===== src/rtl/oam_dma_engine_pkg.sv =====
// Shared constants, FSM state type and source-page remap for the OAM DMA engine.
package oam_dma_engine_pkg;

    localparam logic [15:0] DEF_OAM_BASE = 16'hFE00;
    localparam int          DMA_LEN      = 160;
    localparam logic [15:0] DMA_REG_ADDR = 16'hFF46;

    typedef enum logic [2:0] {
        IDLE,
        PRIME,
        RD,
        WR,
        FIN
    } dma_state_t;

    // Echo RAM pages E0..FF alias work RAM C0..DF, so the engine reads the real RAM.
    function automatic logic [7:0] src_page_remap(input logic [7:0] page);
        return (page >= 8'hE0) ? (page - 8'h20) : page;
    endfunction

endpackage


===== src/rtl/oam_dma_engine_if.sv =====
// DMA control, engine-side memory bus, CPU-side bus and the muxed memory-unit bus.
interface oam_dma_engine_if;

    logic        dma_start;
    logic [7:0]  dma_page;
    logic [7:0]  mem_rdata;

    logic        bus_req;
    logic [15:0] mem_addr;
    logic        mem_oe;
    logic        mem_we;
    logic [7:0]  mem_wdata;
    logic        busy;
    logic        done;

    logic [15:0] cpu_addr;
    logic        cpu_oe;
    logic        cpu_we;
    logic [7:0]  cpu_wdata;

    logic [15:0] bus_addr;
    logic        bus_oe;
    logic        bus_we;
    logic [7:0]  bus_wdata;

    modport master (
        input  dma_start, dma_page, mem_rdata,
        input  cpu_addr, cpu_oe, cpu_we, cpu_wdata,
        output bus_req, mem_addr, mem_oe, mem_we, mem_wdata, busy, done,
        output bus_addr, bus_oe, bus_we, bus_wdata
    );

    modport slave (
        output dma_start, dma_page, mem_rdata,
        output cpu_addr, cpu_oe, cpu_we, cpu_wdata,
        input  bus_req, mem_addr, mem_oe, mem_we, mem_wdata, busy, done,
        input  bus_addr, bus_oe, bus_we, bus_wdata
    );

endinterface


===== src/rtl/oam_dma_bus_mux.sv =====
// Memory-unit bus select: the DMA engine owns the bus while bus_req is high,
// and the CPU strobes are forced low for that whole window.
module oam_dma_bus_mux (
    input  logic        bus_req,
    input  logic [15:0] dma_addr,
    input  logic        dma_oe,
    input  logic        dma_we,
    input  logic [7:0]  dma_wdata,
    input  logic [15:0] cpu_addr,
    input  logic        cpu_oe,
    input  logic        cpu_we,
    input  logic [7:0]  cpu_wdata,
    output logic [15:0] mem_addr,
    output logic        mem_oe,
    output logic        mem_we,
    output logic [7:0]  mem_wdata
);

    logic cpu_oe_gated;
    logic cpu_we_gated;

    always_comb begin
        cpu_oe_gated = cpu_oe & ~bus_req;
        cpu_we_gated = cpu_we & ~bus_req;
        if (bus_req) begin
            mem_addr  = dma_addr;
            mem_oe    = dma_oe;
            mem_we    = dma_we;
            mem_wdata = dma_wdata;
        end else begin
            mem_addr  = cpu_addr;
            mem_oe    = cpu_oe_gated;
            mem_we    = cpu_we_gated;
            mem_wdata = cpu_wdata;
        end
    end

endmodule


===== src/rtl/oam_dma_engine.sv =====
// OAM DMA master: copies XFER_LEN bytes from {src_page,00} to OAM_BASE, one
// read/write pair per byte, with read and write address phases overlapping data phases.
module oam_dma_engine
    import oam_dma_engine_pkg::*;
#(
    parameter logic [15:0] OAM_BASE = DEF_OAM_BASE,
    parameter int          XFER_LEN = DMA_LEN
) (
    input  logic              clk,
    input  logic              rst,
    oam_dma_engine_if.master  dma_if
);

    localparam int                IDX_W    = $clog2(XFER_LEN);
    localparam logic [IDX_W-1:0]  LAST_IDX = IDX_W'(XFER_LEN - 1);

    dma_state_t        state_q, state_d;
    logic [IDX_W-1:0]  idx_q, idx_d;
    logic [7:0]        data_q, data_d;
    logic [7:0]        src_q, src_d;

    logic [15:0]       dma_addr;
    logic              dma_oe;
    logic              dma_we;
    logic [7:0]        dma_wdata;
    logic              busy;
    logic              done;

    always_ff @(posedge clk or posedge rst) begin
        if (rst) begin
            state_q <= IDLE;
            idx_q   <= '0;
            data_q  <= '0;
            src_q   <= '0;
        end else begin
            state_q <= state_d;
            idx_q   <= idx_d;
            data_q  <= data_d;
            src_q   <= src_d;
        end
    end

    // Outputs decode registered state only; mem_rdata reaches nothing but data_q.
    always_comb begin
        state_d   = state_q;
        idx_d     = idx_q;
        data_d    = data_q;
        src_d     = src_q;
        dma_addr  = '0;
        dma_oe    = 1'b0;
        dma_we    = 1'b0;
        dma_wdata = '0;
        busy      = 1'b0;
        done      = 1'b0;

        case (state_q)
            IDLE: begin
            end
            PRIME: begin
                busy     = 1'b1;
                dma_addr = {src_q, 8'(idx_q)};
                state_d  = RD;
            end
            RD: begin
                busy     = 1'b1;
                dma_oe   = 1'b1;
                data_d   = dma_if.mem_rdata;
                dma_addr = OAM_BASE + 16'(idx_q);
                state_d  = WR;
            end
            WR: begin
                busy      = 1'b1;
                dma_we    = 1'b1;
                dma_wdata = data_q;
                if (idx_q == LAST_IDX) begin
                    state_d = FIN;
                end else begin
                    // Next source read overlaps this write's data phase.
                    idx_d    = idx_q + IDX_W'(1);
                    dma_addr = {src_q, 8'(idx_q + IDX_W'(1))};
                    state_d  = RD;
                end
            end
            FIN: begin
                done    = 1'b1;
                state_d = IDLE;
            end
            default: begin
                state_d = IDLE;
            end
        endcase

        // A start pulse always wins: fresh page, index back to zero, re-prime.
        if (dma_if.dma_start) begin
            src_d   = src_page_remap(dma_if.dma_page);
            idx_d   = '0;
            state_d = PRIME;
        end
    end

    assign dma_if.bus_req   = busy;
    assign dma_if.busy      = busy;
    assign dma_if.done      = done;
    assign dma_if.mem_addr  = dma_addr;
    assign dma_if.mem_oe    = dma_oe;
    assign dma_if.mem_we    = dma_we;
    assign dma_if.mem_wdata = dma_wdata;

    oam_dma_bus_mux u_bus_mux (
        .bus_req   (busy),
        .dma_addr  (dma_addr),
        .dma_oe    (dma_oe),
        .dma_we    (dma_we),
        .dma_wdata (dma_wdata),
        .cpu_addr  (dma_if.cpu_addr),
        .cpu_oe    (dma_if.cpu_oe),
        .cpu_we    (dma_if.cpu_we),
        .cpu_wdata (dma_if.cpu_wdata),
        .mem_addr  (dma_if.bus_addr),
        .mem_oe    (dma_if.bus_oe),
        .mem_we    (dma_if.bus_we),
        .mem_wdata (dma_if.bus_wdata)
    );

endmodule


===== src/flat_wrapper.sv =====
// flat-port wrapper written by rule: the top's interface ports become plain ports
module oam_dma_engine_flat import oam_dma_engine_pkg::*;
#(
    parameter logic [15:0] OAM_BASE = DEF_OAM_BASE,
    parameter int          XFER_LEN = DMA_LEN
)
  (clk, rst, dma_if_dma_start, dma_if_dma_page, dma_if_mem_rdata, dma_if_cpu_addr, dma_if_cpu_oe, dma_if_cpu_we, dma_if_cpu_wdata, dma_if_bus_req, dma_if_mem_addr, dma_if_mem_oe, dma_if_mem_we, dma_if_mem_wdata, dma_if_busy, dma_if_done, dma_if_bus_addr, dma_if_bus_oe, dma_if_bus_we, dma_if_bus_wdata);
  oam_dma_engine_if dma_if_i ();
  input  logic clk;
  input  logic rst;
  input wire logic [$bits(dma_if_i.dma_start)-1:0] dma_if_dma_start;
  input wire logic [$bits(dma_if_i.dma_page)-1:0] dma_if_dma_page;
  input wire logic [$bits(dma_if_i.mem_rdata)-1:0] dma_if_mem_rdata;
  input wire logic [$bits(dma_if_i.cpu_addr)-1:0] dma_if_cpu_addr;
  input wire logic [$bits(dma_if_i.cpu_oe)-1:0] dma_if_cpu_oe;
  input wire logic [$bits(dma_if_i.cpu_we)-1:0] dma_if_cpu_we;
  input wire logic [$bits(dma_if_i.cpu_wdata)-1:0] dma_if_cpu_wdata;
  output wire logic [$bits(dma_if_i.bus_req)-1:0] dma_if_bus_req;
  output wire logic [$bits(dma_if_i.mem_addr)-1:0] dma_if_mem_addr;
  output wire logic [$bits(dma_if_i.mem_oe)-1:0] dma_if_mem_oe;
  output wire logic [$bits(dma_if_i.mem_we)-1:0] dma_if_mem_we;
  output wire logic [$bits(dma_if_i.mem_wdata)-1:0] dma_if_mem_wdata;
  output wire logic [$bits(dma_if_i.busy)-1:0] dma_if_busy;
  output wire logic [$bits(dma_if_i.done)-1:0] dma_if_done;
  output wire logic [$bits(dma_if_i.bus_addr)-1:0] dma_if_bus_addr;
  output wire logic [$bits(dma_if_i.bus_oe)-1:0] dma_if_bus_oe;
  output wire logic [$bits(dma_if_i.bus_we)-1:0] dma_if_bus_we;
  output wire logic [$bits(dma_if_i.bus_wdata)-1:0] dma_if_bus_wdata;
  assign dma_if_i.dma_start = dma_if_dma_start;
  assign dma_if_i.dma_page = dma_if_dma_page;
  assign dma_if_i.mem_rdata = dma_if_mem_rdata;
  assign dma_if_i.cpu_addr = dma_if_cpu_addr;
  assign dma_if_i.cpu_oe = dma_if_cpu_oe;
  assign dma_if_i.cpu_we = dma_if_cpu_we;
  assign dma_if_i.cpu_wdata = dma_if_cpu_wdata;
  assign dma_if_bus_req = dma_if_i.bus_req;
  assign dma_if_mem_addr = dma_if_i.mem_addr;
  assign dma_if_mem_oe = dma_if_i.mem_oe;
  assign dma_if_mem_we = dma_if_i.mem_we;
  assign dma_if_mem_wdata = dma_if_i.mem_wdata;
  assign dma_if_busy = dma_if_i.busy;
  assign dma_if_done = dma_if_i.done;
  assign dma_if_bus_addr = dma_if_i.bus_addr;
  assign dma_if_bus_oe = dma_if_i.bus_oe;
  assign dma_if_bus_we = dma_if_i.bus_we;
  assign dma_if_bus_wdata = dma_if_i.bus_wdata;
  oam_dma_engine #(.OAM_BASE(OAM_BASE), .XFER_LEN(XFER_LEN)) u_core (.clk(clk), .rst(rst), .dma_if(dma_if_i));
endmodule

===== config.mk =====
export PLATFORM = asap7
export DESIGN_NAME = oam_dma_engine_flat
export DESIGN_NICKNAME = d
export VERILOG_FILES = /design/src/rtl/oam_dma_engine_pkg.sv /design/src/rtl/oam_dma_engine_if.sv /design/src/rtl/oam_dma_bus_mux.sv /design/src/rtl/oam_dma_engine.sv /design/src/flat_wrapper.sv
export SDC_FILE = /design/constraint.sdc
export NUM_CORES = 1
export LEC_CHECK = 0
export ABC_AREA = 1
export BUFFER_PORTS_ARGS = -buffer_cell BUFx2_ASAP7_75t_R
export CAP_MARGIN = 5
export CORE_UTILIZATION = 30
export CORNER = WC
export CTS_CLUSTER_SIZE = 40
export DETAILED_ROUTE_END_ITERATION = 8
export GPL_TIMING_DRIVEN = 0
export PLACE_DENSITY = 0.61
export SLEW_MARGIN = 20
export SYNTH_ARGS = -nofsm -noshare
export SYNTH_HDL_FRONTEND = slang
export SYNTH_SLANG_ARGS = --single-unit

===== constraint.sdc =====
# times in ps, capacitances in fF
create_clock -name clk -period 1090 [get_ports clk]
set_input_delay 0 -clock clk [delete_from_list [all_inputs] [get_ports clk]]
set_output_delay 0 -clock clk [all_outputs]
set_load 2 [all_outputs]

Yosys cells after proc, flatten, opt, wreduce, memory -nomap -nowiden
Cells that the tools add are included.

Shift operators: 0. Eq/ne operators: 7. $lt $le $gt $ge: 1. Multipliers: 0. Reductions and logical operators: 4. Add/subtract/negate cells: 3. Divide/modulo/power cells: 0. Mux-type cells: 18. Bitwise logic cells: 3.

Operators by type and width (number): 2-to-1 mux 8 bit (6); one-hot mux 16 bit (3 select lines) (1); 2-to-1 mux 16 bit (2); one-hot mux 3 bit (4 select lines) (1); adder 10 x 9 -> 11 bit (first input constant) (1); adder 8 x 1 -> 8 bit (second input constant) (1); equality test 8 bit (second input constant) (1); >= comparator 8 bit (second input constant) (1); subtractor 8 x 6 -> 8 bit (second input constant) (1); equality test 3 x 2 -> 1 bit (second input constant) (2); 2-to-1 mux 1 bit (6); 2-to-1 mux 3 bit (2); inequality test 2 bit (second input constant) (2); equality test 3 x 1 -> 1 bit (second input constant) (1); equality test 3 bit (second input constant) (1); logical NOT 3 bit (1); OR reduction 3 bit (1); bitwise AND 1 bit (2); AND reduction 2 bit (1); nonzero test 2 bit (1); inverter 1 bit (1).

Memories kept: 0. Word-level logic and storage cells: 40. Output and inout bits: 55. Bits of input ports: 45. Latch bits: 0. Flip-flop bits (word level): 27. Memory bits (read-only): 0. RAM bits: 0.

Longest topological paths before layout
Gate-level depths: netlist of the first run.

Depth after elaboration: 6. Mapped depth: 8. Depth with buffers taken out: 7.

Modules after synthesis
A second synthesis of the first run with hierarchy kept.

Cells, all modules: 254. Area, all modules: 34.496 um^2.

By module, submodules not included: oam_dma_engine (area each 24.072 um^2, cells an instance 170, times used 1, seq. area each 10.235 um^2); oam_dma_bus_mux (area each 10.425 um^2, cells an instance 84, times used 1, seq. area each 0.000 um^2).

Least setup slack after synthesis of the first run
OpenSTA, ideal clock, no wires.

Kind: reg2reg. From: register u_core.state_q[0]. To: register u_core.state_q[1]. Cell stages (with the launch flop): 8. Slack: 681.1 ps. Arrival time: 373.3 ps. Data required time: 1054.4 ps. Library setup time: 35.6 ps. Clock period less this slack: 408.9 ps. Buffers on the path: 1. Cell sequence: DFFASRHQNx1 > INVx2 > AND3x1 > NOR2x2 > INVx2 > NOR2x2 > BUFx12f > NOR2x2.

Word-level cells in the longest chain between the ends: 3. Elaborated cells between the ends (all ways): 7. Those cells by class: eq/ne: 4; mux: 2; reduce/logical: 1.

Ends and longest elaborated chain: start, declared (RTL line oam_dma_engine.sv:17) `dma_state_t state_q, state_d;`; start signal, assigned (RTL line oam_dma_engine.sv:36) `state_q <= state_d;`; equality test 3 x 2 -> 1 bit, or another cell as far along (RTL line oam_dma_engine.sv:56) `case (state_q)`; one-hot mux 3 bit (4 select lines) (RTL line oam_dma_engine.sv:56); 2-to-1 mux 3 bit (RTL line oam_dma_engine.sv:94) `if (dma_if.dma_start) begin`.

Parallel ways exist; a longest one is shown, timed or not. A chain may end at the register's enable or synchronous reset.

Worst setup path after layout of the first run
From: register u_core.state_q[0]. To: output port dma_if_bus_addr[14].

Word-level cells in the longest chain between the ends: 4. Elaborated cells between the ends (all ways): 7. Those cells by class: eq/ne: 3; mux: 3; reduce/logical: 1.

Ends and longest elaborated chain: equality test 3 x 1 -> 1 bit or equality test 3 x 2 -> 1 bit (tied branches) (RTL line oam_dma_engine.sv:56); OR reduction 3 bit (no line); 2-to-1 mux 1 bit (RTL line oam_dma_engine.sv:56); 2-to-1 mux 16 bit (*) (RTL line oam_dma_bus_mux.sv:25) `if (bus_req) begin`; end, declared (RTL line flat_wrapper.sv:25) `output wire logic [$bits(dma_if_i.bus_addr)-1:0] dma_if_bus_addr;`.

Mark *: on every way between the ends. The rest lies on a longest branch, timed or not.

==> results of run 1 <==
-- cells in the mapped netlist --
master / number
OAI22x1_ASAP7_75t_R: 8
BUFx12f_ASAP7_75t_R: 1
NOR2x2_ASAP7_75t_R: 5
TIEHIx1_ASAP7_75t_R: 1
XOR2x2_ASAP7_75t_R: 3
INVx2_ASAP7_75t_R: 4
NAND2x1_ASAP7_75t_R: 36
NOR2x1_ASAP7_75t_R: 40
AND4x1_ASAP7_75t_R: 1
AOI21x1_ASAP7_75t_R: 6
AND2x2_ASAP7_75t_R: 9
OA21x2_ASAP7_75t_R: 3
DFFASRHQNx1_ASAP7_75t_R: 27
AND3x1_ASAP7_75t_R: 6
OR3x1_ASAP7_75t_R: 1
INVx1_ASAP7_75t_R: 25
NOR3x1_ASAP7_75t_R: 1
OAI21x1_ASAP7_75t_R: 7
AO21x1_ASAP7_75t_R: 29
BUFx6f_ASAP7_75t_R: 1
NAND3x1_ASAP7_75t_R: 7
BUFx2_ASAP7_75t_R: 9
OR2x2_ASAP7_75t_R: 2
AND2x4_ASAP7_75t_R: 1
BUFx5_ASAP7_75t_R: 1
-- routing by layer --
metal  track usage  vias up
M1               -     1076
M2           0.135     1340
M3           0.120      153
M4          0.0433       42
M5          0.0184        0
M6               0        0
M7               0        -
-- cells in the final DEF, fill, tap and decap left out, drive strengths merged --
| master | instances |
|---|---|
| OA21 | 3 |
| NOR2 | 45 |
| OR2 | 2 |
| AO21 | 29 |
| OAI21 | 7 |
| DFFASRHQN | 27 |
| NAND2 | 36 |
| OAI22 | 8 |
| AND3 | 6 |
| TIEHI | 27 |
| NOR3 | 1 |
| NAND3 | 7 |
| XOR2 | 3 |
| AND2 | 10 |
| AOI21 | 6 |
| OR3 | 1 |
| AND4 | 1 |
| INV | 30 |
| BUF | 168 |
-- state kept, by name, indices dropped and copies added, names as in the netlist --
register and cells:
u_core.state_q 3, u_core.idx_q 8, u_core.src_q 8, u_core.data_q 8
-- critical path, cell delays in order, from the launching register on --
cell and delay (ps):
DFFASRHQNx1_ASAP7_75t_R 140, INVx2_ASAP7_75t_R 54, AND3x1_ASAP7_75t_R 67, NOR2x2_ASAP7_75t_R 35
INVx2_ASAP7_75t_R 38, NOR2x2_ASAP7_75t_R 45, BUFx12f_ASAP7_75t_R 48, OAI22x1_ASAP7_75t_R 22
BUFx2_ASAP7_75t_R 40
-- worst paths after layout --
path	from	end	slack (ps)	depth (start not counted)
max in group asynchronous	rst	u_core.idx_q[4]	1023	6
worst min-delay path	dma_if_dma_start	u_core.state_q[2]	6	4
worst max-delay path	u_core.state_q[0]	dma_if_bus_addr[14]	514	8
min in group asynchronous	rst	u_core.data_q[3]	16	6
worst min register to register	u_core.idx_q[2]	u_core.idx_q[2]	101	1
worst max register to register	u_core.state_q[0]	u_core.state_q[1]	628	7
-- final cells by class --
| class | count | area (um^2) |
|---|---|---|
| clock buffer | 3 | 0.219 |
| clock inverter | 1 | 0.0875 |
| fill | 516 | 51.4 |
| tap | 72 | 2.10 |
| buffer | 12 | 1.18 |
| multi-input combinational | 165 | 16.5 |
| tie | 27 | 1.18 |
| inverter | 29 | 1.34 |
| timing repair buffer | 153 | 11.3 |
| sequential | 27 | 10.2 |
-- cell families (layout without fill, tap and decap cells) --
| group | Yosys count | after routing |
|---|---|---|
| other | 1 | 27 |
| buffers and inverters | 41 | 198 |
| DFF | 27 | 27 |
| and+or+nand+nor | 109 | 109 |
| xor gates and xnor gates | 3 | 3 |
| AOI/OAI and AO/OA | 53 | 53 |
-- repair_timing --
item / CTS / global route
hold buffers: 54 / 0
setup buffers: 0 / 0
endpoints found under the hold margin: 53 / 0
-- through the flow --
step            util  hold WS, ps
6_report       0.462         5.76
4_1_cts        0.462         4.45
3_5_place_dp   0.417         27.3
2_1_floorplan      -         9.88
3_3_place_gp   0.415         35.1
5_1_grt        0.462         5.06
-- power groups by stage --
stage	Clock, uW	Combinational [uW]	Sequential (uW)
3_5_place_dp	0	31.4	23.7
2_1_floorplan	0	21.5	23.4
4_1_cts	10.4	35.9	23.2
3_3_place_gp	0	31.0	23.7
5_1_grt	11.1	37.7	23.4
6_report	10.2	35.8	23.2
==> results.sh, run 1 <==
export IMPL_dieArea_um2=141
export IMPL_cts_root_buffer_cell="BUFx2_ASAP7_75t_R"
export IMPL_dr_pass1_iterations=3
export IMPL_cts_clk_slew_worst_paths_ps=79
export IMPL_sw_frac=0.398
export IMPL_final_period_utilization=0.528
export IMPL_die_width_um=11.9
export IMPL_globalRouteOverflowTotal=0
export IMPL_netlist_area_um2=29.3
export IMPL_max_root_sink_buffers=2
export IMPL_synth_top_area_share=0.350
export IMPL_dr_total_vias=2611
export IMPL_io_buffer_count=98
export IMPL_die_height_um=11.9
export IMPL_postCtsResizedCells=0
export IMPL_detail_route_vias_per_cell=5.34
export IMPL_cts_h_tree_depth=1
export IMPL_tritoncts_num_sinks=27
export IMPL_yosysSeqAreaShare=0.350
export IMPL_wl_m2_um=267
export IMPL_placedCellCount=431
export IMPL_synth_cells=234
export IMPL_num_antenna_cells=0
export IMPL_share_seq_of_total_power=0.335
export IMPL_post_synth_fa_ha_maj_area_fraction=0
export IMPL_start_kind="flip-flop"
export IMPL_final_worst_path_setup_slack_ps=514
export IMPL_combinational_family_with_the_most_area_after_synthesis="simple AND/OR/NAND/NOR gates"
export IMPL_worst_ep_required_time_ps=1090
export IMPL_tritoncts="built"
export IMPL_clk_latency_ps=79
export IMPL_floorplan_initialDensity=0.306
export IMPL_post_route_cells_drive_above_1_share=0.472
export IMPL_status="finished clean"
export IMPL_setup_repair_after_global_routing_missed_its_margin="false"
export IMPL_wl_m3_um=314
export IMPL_wl_per_cell_um=1.48
export IMPL_power_frac_comb=0.517
export IMPL_average_cell_area_after_synthesis_um2=0.125
export IMPL_grt_pass1_wl_mm=1.18
export IMPL_report_final_hold_viol_count=0
export IMPL_setup_worst_path_class="reg -> out"
export IMPL_synth_xor_area_share=0.0164
export IMPL_final_net_count=463
export IMPL_crit_path_max_fanout=10
export IMPL_gp_congestion=0.565
export IMPL_ioPinCount=100
export IMPL_report_power_total_uw=69.2
export IMPL_drt_initial_drc_count=23
export IMPL_crit_path_end_kind="output pin"
export IMPL_wl_m4_um=106
export IMPL_worst_pin_slew_ps=135
export IMPL_finalCriticalPeriod_ps=576
export IMPL_core_area_um2=95.5
export IMPL_finalInstanceArea_um2=44.1
export IMPL_peakVddDrop_mv=0.455
export IMPL_dp_worst_setup_slack_ps=621
export IMPL_timing_slew_headroom=0.577
export IMPL_power_switching_uw=27.5
export IMPL_min_path_type="in -> reg"
export IMPL_detail_route_drc_violations=0
export IMPL_yosys_area_top_type="DFFASRHQNx1_ASAP7_75t_R"
export IMPL_grt_usage=0.0644
export IMPL_netlist_cell_type_count=25
export IMPL_fin_max_slew_vios=0
export IMPL_area_fraction_in_and_or_nand_and_nor_cells_after_synthesis=0.358
export IMPL_cts_buffers_inserted=3
export IMPL_grt_max_degree=17
export IMPL_fmaxAchievable_mhz=1740
export IMPL_std_cell_rows=36
export IMPL_critPathArrivalTime_ps=576
export IMPL_cellInternalPower_uw=41.2
export IMPL_hpwl_reported_at_the_end_of_detailed_placement_um=565
export IMPL_tns_ps=0
export IMPL_maxCapViolCount=0
export IMPL_ys_warnings_count=1
export IMPL_synth_compound_area_share=0.189
export IMPL_synthToLayoutAreaGrowth_pct=50.7
export IMPL_cell_area_power_density_nw_per_um2=1570
export IMPL_report_final_setup_viol=0
export IMPL_synth_seq_cells=27
export IMPL_antenna_left=0
export IMPL_clkPwrFrac=0.148
export IMPL_clock_skew_final_ps=8.16
export IMPL_instances_no_fill=489
export IMPL_synthTopCellsByArea="DFFASRHQNx1_ASAP7_75t_R 35%, NOR2x1_ASAP7_75t_R 12%, NAND2x1_ASAP7_75t_R 11%, AO21x1_ASAP7_75t_R 8.7%, OAI22x1_ASAP7_75t_R 4.0%"
export IMPL_first_global_vias=2636
export IMPL_route_final_wire_length_um=726
export IMPL_route_top_layer_used="M5"
export IMPL_dpl_cell_area_um2=39.9
export IMPL_power_leakage_uw=0.492
Power figures use the tool's default switching activity.
==> inputs of run 2 (changes only) <==
Settings changed: PLACE_DENSITY 0.61 to 0.63.
Clock period 1090 ps to 510 ps, I/O delays scaled along.
==> results.sh, run 2 (synthesis results as in run 1) <==
export IMPL_dr_total_vias=2673
export IMPL_ioPinCount=100
export IMPL_report_power_total_uw=149
export IMPL_cellInternalPower_uw=90.8
export IMPL_path_cells="INVx1 > NOR2x1 > NAND2x1 > BUFx3 > NOR2x1 > AND2x2 > INVx1 > NAND3x1 > BUFx2"
export IMPL_power_frac_comb=0.530
export IMPL_setup_worst_path_class="reg -> out"
export IMPL_holdPathStages=4
export IMPL_cts_buffers_inserted=3
export IMPL_floorplan_initialDensity=0.306
export IMPL_max_stage_delay_ps=120
export IMPL_share_seq_of_total_power=0.330
export IMPL_wl_per_cell_um=1.45
export IMPL_crit_path_max_fanout=10
export IMPL_die_width_um=11.9
export IMPL_critical_path_slowest_cell="DFFASRHQNx1_ASAP7_75t_R"
export IMPL_route_final_wire_length_um=728
export IMPL_timing_hold_worst_start="dma_if_dma_start"
export IMPL_clk_latency_ps=78
export IMPL_fin_max_slew_vios=0
export IMPL_hold_ws_ps=13.1
export IMPL_timing_slew_headroom=0.708
export IMPL_globalRouteOverflowTotal=0
export IMPL_antenna_left=0
export IMPL_maxCapViolCount=0
export IMPL_fin_util=0.473
export IMPL_cell_area_power_density_nw_per_um2=3300
export IMPL_std_cell_rows=36
export IMPL_grt_usage=0.0644
export IMPL_r2r_worst_path_cells=9
export IMPL_cts_h_tree_depth=1
export IMPL_wl_m3_um=352
export IMPL_sw_frac=0.388
export IMPL_fmaxAchievable_mhz=2050
export IMPL_clock_skew_final_ps=8.86
export IMPL_critical_path_reg2reg_startpoint="u_core.idx_q[4]"
export IMPL_r2r_end="u_core.idx_q[1]"
export IMPL_dr_pass1_iterations=4
export IMPL_peakVddDrop_mv=1.01
export IMPL_grt_max_degree=15
export IMPL_worst_ep_required_time_ps=510
export IMPL_core_area_um2=95.5
export IMPL_tritoncts="built"
export IMPL_finalCriticalPeriod_ps=489
export IMPL_dieArea_um2=141
export IMPL_cts_root_buffer_cell="BUFx2_ASAP7_75t_R"
export IMPL_crit_path_end_kind="output pin"
export IMPL_wl_m2_um=256
export IMPL_die_height_um=11.9
export IMPL_post_route_cells_drive_above_1_share=0.488
export IMPL_io_buffer_count=98
export IMPL_layout_commonest_cell="BUFx2_ASAP7_75t_R"
export IMPL_first_global_vias=2791
export IMPL_hold_path_end="u_core.state_q[2]"
export IMPL_power_leakage_uw=0.513
export IMPL_power_switching_uw=57.8
export IMPL_cts_clk_slew_worst_paths_ps=72
export IMPL_status="finished clean"
export IMPL_final_period_utilization=0.958
export IMPL_report_final_hold_viol_count=0
export IMPL_worst_pin_slew_ps=93.4
export IMPL_wl_m4_um=88
export IMPL_tritoncts_num_sinks=27
export IMPL_critPathArrivalTime_ps=489
export IMPL_dp_worst_setup_slack_ps=46.6
export IMPL_report_final_setup_viol=0
export IMPL_final_net_count=476
export IMPL_grt_pass1_wl_mm=1.19
export IMPL_detail_route_drc_violations=0
export IMPL_final_worst_path_setup_slack_ps=21.2
export IMPL_tns_ps=0
export IMPL_synthToLayoutAreaGrowth_pct=54.5
export IMPL_detail_route_vias_per_cell=5.32
export IMPL_gp_congestion=0.570
export IMPL_min_path_type="in -> reg"
export IMPL_clkPwrFrac=0.140
export IMPL_hpwl_reported_at_the_end_of_detailed_placement_um=576
export IMPL_timing_reg2reg_setup_slack_ps=67
export IMPL_leading_cell_types_in_the_layout_fill_and_taps_excluded="172 x BUFx2_ASAP7_75t_R, 40 x NOR2x1_ASAP7_75t_R, 36 x NAND2x1_ASAP7_75t_R"
export IMPL_num_antenna_cells=0
export IMPL_largestRegisters="u_core.data_q: 8 flops, u_core.idx_q: 8 flops, u_core.src_q: 8 flops"
export IMPL_max_root_sink_buffers=2
export IMPL_start_kind="flip-flop"
export IMPL_drt_initial_drc_count=22
==> run 2: per-layer routing <==
layer  GRT usage  share of wire  up-vias
M7             0              0        -
M2         0.125           0.35     1382
M1             -              -     1102
M3         0.135           0.48      142
M4        0.0381           0.12       47
M5        0.0160          0.043        0
M6             0              0        0
==> run 2: power groups by stage <==
stage | clock network (uW) | logic, uW | registers [uW]
detailed placement | 0 | 66.7 | 50.4
finish | 20.9 | 79.1 | 49.2
floorplan | 0 | 45.7 | 49.9
CTS | 21.0 | 78.7 | 49.2
global placement | 0 | 65.7 | 50.5
global route | 22.4 | 83.4 | 49.8
==> run 2: repair_timing <==
item	in CTS	in global routing
pin swaps	2	0
endpoints found under the setup margin	17	21
gates cloned	0	0
hold buffers	54	0
gates resized for setup	1	5
hold endpoints to repair	52	0
setup buffers	11	2
==> run 2: layout make-up <==
type | instances | area [um^2]
tie | 27 | 1.18
multi-input combinational | 165 | 16.5
sequential | 27 | 10.2
buffer | 12 | 1.22
fill | 532 | 50.3
inverter | 29 | 1.37
tap | 72 | 2.10
clock buffer | 4 | 0.292
timing repair buffer | 166 | 12.3
==> run 2: worst max-delay path by stage <==
stage / start / to / depth (start not counted)
floorplan: u_core.state_q[0] / u_core.state_q[1] / 7
global placement: u_core.state_q[0] / dma_if_bus_addr[14] / 8
detailed placement: u_core.state_q[0] / dma_if_bus_addr[14] / 8
CTS: u_core.state_q[2] / dma_if_bus_addr[3] / 9
global route: u_core.state_q[2] / dma_if_bus_addr[3] / 9
finish: u_core.state_q[2] / dma_if_bus_addr[3] / 9
==> run 2: stage by stage <==
stage                     area [um^2]  instances
after global placement           39.7        430
after floorplan                  30.4        260
final                            45.2        502
after global routing             45.2        502
after detailed placement         39.9        431
after CTS                        45.0        500
==> run 2: critical path, delay by kind of cell (launching register included) <==
family	cells	cell delay, ps
buffers and inverters	4	151
AND/OR/NAND/NOR	5	140
flip-flops	1	120
